File: config.mk
export PLATFORM = asap7
export DESIGN_NAME = ex_flag_stage
export DESIGN_NICKNAME = d
export VERILOG_FILES = /design/src/rtl/wisc_pkg.sv /design/src/rtl/flag_mask_dec.sv /design/src/rtl/ex_flag_stage.sv
export SDC_FILE = /design/constraint.sdc
export NUM_CORES = 1
export LEC_CHECK = 0
export BUFFER_PORTS_ARGS = -buffer_cell BUFx2_ASAP7_75t_R
export CELL_PAD_IN_SITES_DETAIL_PLACEMENT = 0
export CELL_PAD_IN_SITES_GLOBAL_PLACEMENT = 1
export CORE_ASPECT_RATIO = 1.1
export CORE_MARGIN = 2
export CORE_UTILIZATION = 37
export CORNER = BC
export CTS_CLUSTER_SIZE = 24
export DETAILED_ROUTE_END_ITERATION = 8
export GPL_ROUTABILITY_DRIVEN = 0
export PLACE_DENSITY = 0.9
export SYNTH_ARGS = -nofsm -noshare
export SYNTH_HDL_FRONTEND = slang
export SYNTH_HIERARCHICAL = 1
export SYNTH_MINIMUM_KEEP_SIZE = 0
export SYNTH_SLANG_ARGS = --single-unit
export TNS_END_PERCENT = 100
File: constraint.sdc
# times in ps, capacitances in fF
create_clock -name clk -period 370 [get_ports clk]
set_clock_uncertainty 20 [all_clocks]
set_input_delay 18.5 -clock clk [delete_from_list [all_inputs] [get_ports clk]]
set_output_delay 18.5 -clock clk [all_outputs]
set_load 0.5 [all_outputs]
File: src/rtl/wisc_pkg.sv
// Shared ALU/decode/EX-stage definitions: op codes, branch conditions, widths.
package wisc_pkg;

  localparam int unsigned DW     = 16;
  localparam int unsigned RW     = 4;
  localparam int unsigned ALU_CW = 4;
  localparam int unsigned BR_CW  = 3;

  // ALU control codes, identical to the encoding the ALU consumes
  localparam logic [ALU_CW-1:0] ALU_ADD  = 4'b0000;
  localparam logic [ALU_CW-1:0] ALU_SUB  = 4'b0001;
  localparam logic [ALU_CW-1:0] ALU_NAND = 4'b0100;
  localparam logic [ALU_CW-1:0] ALU_XOR  = 4'b1000;
  localparam logic [ALU_CW-1:0] ALU_SLL  = 4'b1001;
  localparam logic [ALU_CW-1:0] ALU_SRL  = 4'b1010;
  localparam logic [ALU_CW-1:0] ALU_SRA  = 4'b1011;
  localparam logic [ALU_CW-1:0] ALU_LHB  = 4'b1100;
  localparam logic [ALU_CW-1:0] ALU_LLB  = 4'b1101;

  // Branch condition codes from decode
  localparam logic [BR_CW-1:0] BR_NE = 3'b000;
  localparam logic [BR_CW-1:0] BR_EQ = 3'b001;
  localparam logic [BR_CW-1:0] BR_GT = 3'b010;
  localparam logic [BR_CW-1:0] BR_LT = 3'b011;
  localparam logic [BR_CW-1:0] BR_GE = 3'b100;
  localparam logic [BR_CW-1:0] BR_LE = 3'b101;
  localparam logic [BR_CW-1:0] BR_OV = 3'b110;
  localparam logic [BR_CW-1:0] BR_UN = 3'b111;

  // Z/N/V triple, used both for flag values and for update masks
  typedef struct packed {
    logic z;
    logic n;
    logic v;
  } flags_t;

endpackage

File: src/rtl/flag_mask_dec.sv
// Maps an ALU control code to the set of flags that op is allowed to update.
module flag_mask_dec
  import wisc_pkg::*;
(
  input  logic [ALU_CW-1:0] alu_ctrl,
  output flags_t            upd_c
);

  // Single home of the per-op flag-update table
  always_comb begin
    upd_c = '0;
    case (alu_ctrl)
      ALU_ADD, ALU_SUB: upd_c = '{z: 1'b1, n: 1'b1, v: 1'b1};
      ALU_NAND, ALU_XOR, ALU_SLL, ALU_SRL, ALU_SRA:
                        upd_c = '{z: 1'b1, n: 1'b0, v: 1'b0};
      default:          upd_c = '0;
    endcase
  end

endmodule

File: src/rtl/ex_flag_stage.sv
// EX/MEM pipeline register with the architectural Z/N/V flags and branch evaluation.
module ex_flag_stage
  import wisc_pkg::*;
#(
  parameter int unsigned DW = wisc_pkg::DW,
  parameter int unsigned RW = wisc_pkg::RW
) (
  input  logic              clk,
  input  logic              rst,
  input  logic              ex_valid,
  input  logic [ALU_CW-1:0] ex_alu_ctrl,
  input  logic [DW-1:0]     ex_result,
  input  logic              ex_z,
  input  logic              ex_n,
  input  logic              ex_v,
  input  logic [RW-1:0]     ex_dst,
  input  logic              ex_wr_en,
  input  logic              stall,
  input  logic              flush,
  output logic              mem_valid,
  output logic [DW-1:0]     mem_result,
  output logic [RW-1:0]     mem_dst,
  output logic              mem_wr_en,
  output logic              flag_z,
  output logic              flag_n,
  output logic              flag_v,
  input  logic [BR_CW-1:0]  br_cond,
  output logic              br_taken
);

  flags_t upd_c;
  flags_t flags_q;

  flag_mask_dec u_flag_mask_dec (
    .alu_ctrl (ex_alu_ctrl),
    .upd_c    (upd_c)
  );

  // Pipeline register toward MEM; flush kills valid/write but keeps payload
  always_ff @(posedge clk) begin
    if (rst) begin
      mem_valid  <= 1'b0;
      mem_result <= '0;
      mem_dst    <= '0;
      mem_wr_en  <= 1'b0;
    end else if (flush) begin
      mem_valid  <= 1'b0;
      mem_wr_en  <= 1'b0;
    end else if (!stall) begin
      mem_valid  <= ex_valid;
      mem_result <= ex_result;
      mem_dst    <= ex_dst;
      mem_wr_en  <= ex_valid & ex_wr_en;
    end
  end

  // Committed flags: only a real, advancing instruction may touch them, masked per op
  always_ff @(posedge clk) begin
    if (rst) begin
      flags_q <= '0;
    end else if (!flush && !stall && ex_valid) begin
      if (upd_c.z) flags_q.z <= ex_z;
      if (upd_c.n) flags_q.n <= ex_n;
      if (upd_c.v) flags_q.v <= ex_v;
    end
  end

  assign flag_z = flags_q.z;
  assign flag_n = flags_q.n;
  assign flag_v = flags_q.v;

  // Branch decision from committed flags only; decode handles the flag hazard
  always_comb begin
    br_taken = 1'b0;
    case (br_cond)
      BR_NE:   br_taken = !flags_q.z;
      BR_EQ:   br_taken = flags_q.z;
      BR_GT:   br_taken = !flags_q.z && !flags_q.n;
      BR_LT:   br_taken = flags_q.n;
      BR_GE:   br_taken = flags_q.z || !flags_q.n;
      BR_LE:   br_taken = flags_q.z || flags_q.n;
      BR_OV:   br_taken = flags_q.v;
      BR_UN:   br_taken = 1'b1;
      default: br_taken = 1'b0;
    endcase
  end

endmodule

==> metrics.yaml, run 1 <==
outcome:
  outcome: "completed"
detailed_routing:
  drtIter0Drc: 30
  drt-pass1-iter-count: 4
  drcViolationCount: 0
  vias: 1494
  drt-total-wl_um: 430
  antenna_left: 0
  avgRoutedWirePerCell_um: 1.58
  via_per_inst: 5.47
power:
  peakVddDrop_uv: 2360
  p_leak_nw: 14.9
  powerDensity_mw_per_mm2: 8970
  finalPower_mw: 0.219
job:
  maxCapViolations: 0
clocking:
  path_clk_slew_ps: 30
  clkLatencyLatePin_ps: 36
  cts_buffer_depth: 2
  numCtsBuffers: 3
  cts-root-buf: "BUFx2"
  clkSinkCount: 25
  postCtsSetupBuffers: 0
  cts-htree-levels: 1
  tritoncts: "built"
die:
  fp-row-count: 25
  die_w_um: 10.4
  initial_core_util: 0.388
  ios: 62
  die_area_um2: 114
  design.core.area_um2: 42.6
  die_h_um: 11.0
finish:
  antennaDiodeCount: 0
  drive_above_1_share: 0.587
  layout.nets: 260
  final_util: 0.574
  instances_no_fill: 273
  fillers: 243
  area_growth_pct: 47.7
min_path:
  worstHoldPathType: "in2reg"
  min_to: "flag_n"
  min_path_cells: 4
  hp-start: "ex_n"
setup_path:
  r2r_setup_slack_ps: 248
  r2r_end: "flag_z"
  critical_path_class: "reg2out"
  worstSetupStartpointType: "flop"
  cp_max_fo: 4
  cp-end-kind: "primary output"
  reg2reg_depth: 3
  crit_required_ps: 332
  timing.rr.start: "flag_z"
  worstPathArrival_ps: 176
timing:
  setup_violations: 0
  period_minus_slack_ps: 215
  tns_ps: 0
  rsz0062_at_grt: "no"
  hold_violations: 0
  fmax_mhz: 4660
  fin_crit_sh: 0.580
  slew_violations: 0
  slew_headroom: 0.727
  worst_pin_slew_ps: 87.5
synthesis:
  syn_area_um2: 16.6
  syn_avg_cell_area_um2: 0.122
  ys_seq_area_frac: 0.440
  yosysUniqueCellTypes: 22
  synth_cells: 136
  synth-seq-cells: 25
  synth_nets: 172
  ys.warnings.count: 33
grt:
  grt_pass1_wl_um: 686
  grt_pass1_vias: 1529
  grt_start_max_net_pins: 25
  grt_use_total: 0.0452
  gr-total-overflow: 0
place:
  post-dp-hpwl_um: 347
  port_buffers: 61
  dp.cells: 238
## how the worst max path moves through the flow
stage / slack [ps] / cells past startpoint / to / startpoint
CTS: 155 / 5 / br_taken / flag_n
floorplan: 218 / 4 / br_taken / flag_n
finish: 155 / 5 / br_taken / flag_n
global placement: 180 / 5 / flag_n / stall
global route: 150 / 5 / br_taken / flag_n
detailed placement: 177 / 5 / flag_v / stall
## cell families after synthesis
family	after synthesis	share of synthesized area
buffers and inverters	42	0.136
AND/OR/NAND/NOR	37	0.204
AO/OA/AOI/OAI	31	0.211
flip-flops	25	0.440
adder cells (fa/ha/maj)	1	0.00792
## layout make-up
cell class                 instances  area, um^2  share of cell area
timing repair buffer              92        6.71               0.274
multi-input combinational         69        7.01               0.287
sequential                        25        7.29               0.298
inverter                          33        1.55              0.0632
tap                               50        1.46              0.0596
clock buffer                       4       0.452              0.0185
## power by group
part | internal, mW | switching [mW] | total, mW | leakage (nW)
registers | 0.108 | 0.00186 | 0.110 | 4.06
logic | 0.0286 | 0.0195 | 0.0481 | 10.5
clock network | 0.0295 | 0.0317 | 0.0612 | 0.359
total | 0.166 | 0.0531 | 0.219 | 14.9
## critical path, stage by stage, from the launching register on
cell	delay, ps
DFFHQNx1	53
INVx4	9
MAJx2	19
OR3x1	20
OA211x2	25
BUFx2	14
## synthesized netlist by cell type
cell      count  area, um^2
INVx1        30        1.31
DFFHQNx1     25        7.29
OA211x2      24        2.80
OR3x1        24        2.10
BUFx2         5       0.365
BUFx3         4       0.350
AND3x1        3       0.262
AO21x1        3       0.262
INVx4         2       0.175
NAND2x1       2       0.175
OA21x2        2       0.204
OR2x2         2       0.175
AND2x2        1      0.0875
AND2x4        1       0.146
AND4x1        1       0.102
AOI21x1       1       0.117
INVx2         1      0.0583
MAJx2         1       0.131
NOR2x1        1      0.0875
NOR2x2        1       0.146
OAI21x1       1       0.117
OR4x1         1       0.102
## what timing repair did
action,in CTS,in global routing
hold endpoints to repair,25,1
endpoints found under the setup margin,0,0
hold buffers,30,1
resized for setup,0,0
## layer usage
layer | part of all wire | track usage | wire [um]
M5 | 0.086 | 0.0259 | 37
M4 | 0.12 | 0.0280 | 51
M6 | 0 | 0 | 0
M2 | 0.33 | 0.0774 | 141
M3 | 0.46 | 0.0905 | 199
M7 | 0 | 0 | 0
## flip-flops by register name (all words and copies together), names as in the netlist
name	cells
mem_dst	4
flag_v	1
flag_n	1
mem_valid	1
flag_z	1
mem_result	16
mem_wr_en	1
## through the flow
| stage | hold WS, ps | area [um^2] | setup slack, ps |
|---|---|---|---|
| floorplan | 7.82 | 16.6 | 218 |
| global placement | 21.2 | 21.8 | 180 |
| detailed placement | 21.3 | 21.8 | 177 |
| CTS | 1.26 | 24.4 | 155 |
| global route | 2.47 | 24.5 | 150 |
| finish | 3.57 | 24.5 | 155 |
## placed cells by master (no fill, tap or decap)
master,n
AND2x2,1
AND2x4,1
AND3x1,3
AND4x1,1
AO21x1,3
AOI21x1,1
BUFx12,1
BUFx2,95
DFFHQNx1,25
INVx1,30
INVx2,1
INVx4,2
MAJx2,1
NAND2x1,2
NOR2x1,1
NOR2x2,1
OA211x2,24
OA21x2,2
OAI21x1,1
OR2x2,2
OR3x1,24
OR4x1,1
Power figures use the tool's default switching activity.
==> run 2: changes to the inputs <==
--- a/config.mk
+++ b/config.mk
@@ -10,12 +10,12 @@
 export CELL_PAD_IN_SITES_GLOBAL_PLACEMENT = 1
 export CORE_ASPECT_RATIO = 1.1
 export CORE_MARGIN = 2
-export CORE_UTILIZATION = 37
+export CORE_UTILIZATION = 31
 export CORNER = BC
 export CTS_CLUSTER_SIZE = 24
 export DETAILED_ROUTE_END_ITERATION = 8
 export GPL_ROUTABILITY_DRIVEN = 0
-export PLACE_DENSITY = 0.9
+export PLACE_DENSITY = 0.81
 export SYNTH_ARGS = -nofsm -noshare
 export SYNTH_HDL_FRONTEND = slang
 export SYNTH_HIERARCHICAL = 1
==> constraint.sdc (replaced) <==
# times in ps, capacitances in fF
create_clock -name clk -period 180 [get_ports clk]
set_clock_uncertainty 20 [all_clocks]
set_input_delay 9 -clock clk [delete_from_list [all_inputs] [get_ports clk]]
set_output_delay 9 -clock clk [all_outputs]
set_load 0.5 [all_outputs]
==> metrics.yaml, run 2 (same netlist as run 1, synthesis figures left out) <==
grt:
  gr-total-overflow: 0  # unchanged
  grt_pass1_wl_um: 774  # was 686 um
  grt_use_total: 0.0459  # was 0.0452
  grt_pass1_vias: 1664  # was 1529
  grt_start_max_net_pins: 24  # was 25
setup_path:
  worstPathArrival_ps: 171  # was 176 ps
  critical_path_class: "reg2out"  # unchanged
  cp_max_fo: 3  # was 4
  cp-end-kind: "primary output"  # unchanged
  crit_required_ps: 151  # was 332 ps
  worstSetupStartpointType: "flop"  # unchanged
power:
  power.internal_mw: 0.353  # was 0.166 mW
  p_leak_nw: 16.7  # was 14.9 nW
  swShare: 0.244  # was 0.242
  seq_power_share: 0.485  # was 0.502
  combPwrFrac: 0.242  # was 0.219
  p_sw_mw: 0.114  # was 0.0531 mW
  powerDensity_mw_per_mm2: 17300  # was 8970 mW/mm^2
  clkPwrFrac: 0.273  # was 0.279
  peakVddDrop_uv: 5830  # was 2360 uV
die:
  initial_core_util: 0.329  # was 0.388
  die_w_um: 11.0  # was 10.4 um
  die_h_um: 11.7  # was 11.0 um
  die_area_um2: 128  # was 114 um^2
  ios: 62  # unchanged
  fp-row-count: 27  # was 25
  design.core.area_um2: 50.4  # was 42.6 um^2
detailed_routing:
  top_layer_used: "M5"  # unchanged
  via_per_inst: 5.40  # was 5.47
  vias: 1662  # was 1494
  route.m3.wl_um: 204  # was 199 um
  wl_m2_um: 176  # was 141 um
  drt-total-wl_um: 482  # was 430 um
  avgRoutedWirePerCell_um: 1.56  # was 1.58 um
  wl_m4_um: 67  # was 51 um
  drcViolationCount: 0  # unchanged
  antenna_left: 0  # unchanged
  drtIter0Drc: 40  # was 30
  drt-pass1-iter-count: 2  # was 4
finish:
  instances_no_fill: 308  # was 273
  layout_commonest_cell: "BUFx2"  # unchanged
  final_util: 0.535  # was 0.574
  antennaDiodeCount: 0  # unchanged
  layout_common_cells: "120 x BUFx2, 30 x INVx1, 24 x OR3x1, 24 x OA211x2, 24 x DFFHQNx1"  # was 95 x BUFx2, 30 x INVx1, 25 x DFFHQNx1
  largest_register_ffs: 16  # unchanged
  area_growth_pct: 62.7  # was 47.7%
  drive_above_1_share: 0.642  # was 0.587
  largestRegisters: "mem_result (16), mem_dst (4)"  # unchanged
  layout.nets: 291  # was 260
  top_register: "mem_result"  # unchanged
clocking:
  clkSinkCount: 25  # unchanged
  cts-htree-levels: 1  # unchanged
  path_clk_slew_ps: 32  # was 30 ps
  cts_buffer_depth: 2  # unchanged
  numCtsBuffers: 3  # unchanged
  clkLatencyLatePin_ps: 37  # was 36 ps
  tritoncts: "built"  # unchanged
  cts-root-buf: "BUFx2"  # unchanged
timing:
  hold_violations: 0  # unchanged
  slew_headroom: 0.708  # was 0.727
  fin_crit_sh: 1.11
  slew_violations: 0  # unchanged
  setup_violations: 1  # was 0
  rsz0062_at_grt: "yes"  # was no
  fmax_mhz: 4990
  fin_ws_ps: -20.5  # was 155 ps
  worst_pin_slew_ps: 93.3  # was 87.5 ps
  period_minus_slack_ps: 200
place:
  port_buffers: 61  # unchanged
  dp.cells: 245  # was 238
  post-dp-hpwl_um: 339  # was 347 um
  post-place-ws_ps: 20.8  # was 177 ps
outcome:
  violations: "setup timing"
  outcome: "finished, violations left"  # was completed
min_path:
  worstHoldPathType: "in2reg"  # unchanged
job:
  maxCapViolations: 0  # unchanged
run 2: cell types whose count changed in the layout (fill, tap and decap cells not counted), sizes merged:
cell  change
BUF      +31
run 2: timing repair:
item,4_1_cts,5_1_grt
hold endpoints to repair,25,0
gates resized for setup,2,0
setup buffers,2,0
endpoints found under the setup margin,1,1
hold buffers,57,0
run 2: layout make-up:
| type | instances | area (um^2) |
|---|---|---|
| clock buffers | 4 | 0.452 |
| fillers | 295 | 23.4 |
| inverters | 33 | 1.55 |
| multi-input cells | 69 | 7.01 |
| flip-flops and latches | 25 | 7.30 |
| well taps | 54 | 1.57 |
| repair buffers | 123 | 9.05 |
run 2: routing by layer:
layer,GRT usage,vias to the layer above
M1,-,688
M2,0.0838,838
M6,0,0
M7,0,-
M4,0.0360,31
M5,0.0205,0
M3,0.0857,105
run 2: power groups by stage:
stage	Combinational [mW]	Clock, mW	Sequential [mW]
finish	0.113	0.127	0.226
global route	0.119	0.134	0.227
CTS	0.114	0.128	0.226
detailed placement	0.0875	0	0.234
global placement	0.0876	0	0.234
floorplan	0.0497	0	0.234
run 2: path summary, 6_finish.rpt:
check	from	endpoint	slack, ps	cells after the start
setup / recovery	flag_n	br_taken	-20	5
hold reg to reg	mem_dst[3]	mem_dst[3]	33	2
hold / removal	ex_alu_ctrl[3]	flag_z	2	5
setup reg to reg	flag_n	flag_n	37	5
run 2: critical path: stages (launching register included):
cell	delay, ps
DFFHQNx1	52
INVx4	7
MAJx2	18
OR3x1	19
OA211x2	25
BUFx3	13
run 2: per-stage QoR:
stage / total power, mW / area [um^2] / TNS, ps / hold slack, ps
6_report: 0.467 / 26.9 / -20.5 / 2.22
3_3_place_gp: 0.322 / 22.1 / 0 / 11.6
3_5_place_dp: 0.322 / 22.1 / 0 / 11.5
5_1_grt: 0.480 / 26.9 / -25.2 / 1.50
2_1_floorplan: 0.283 / 16.6 / 0 / -1.68
4_1_cts: 0.468 / 26.9 / -21.3 / 1.11
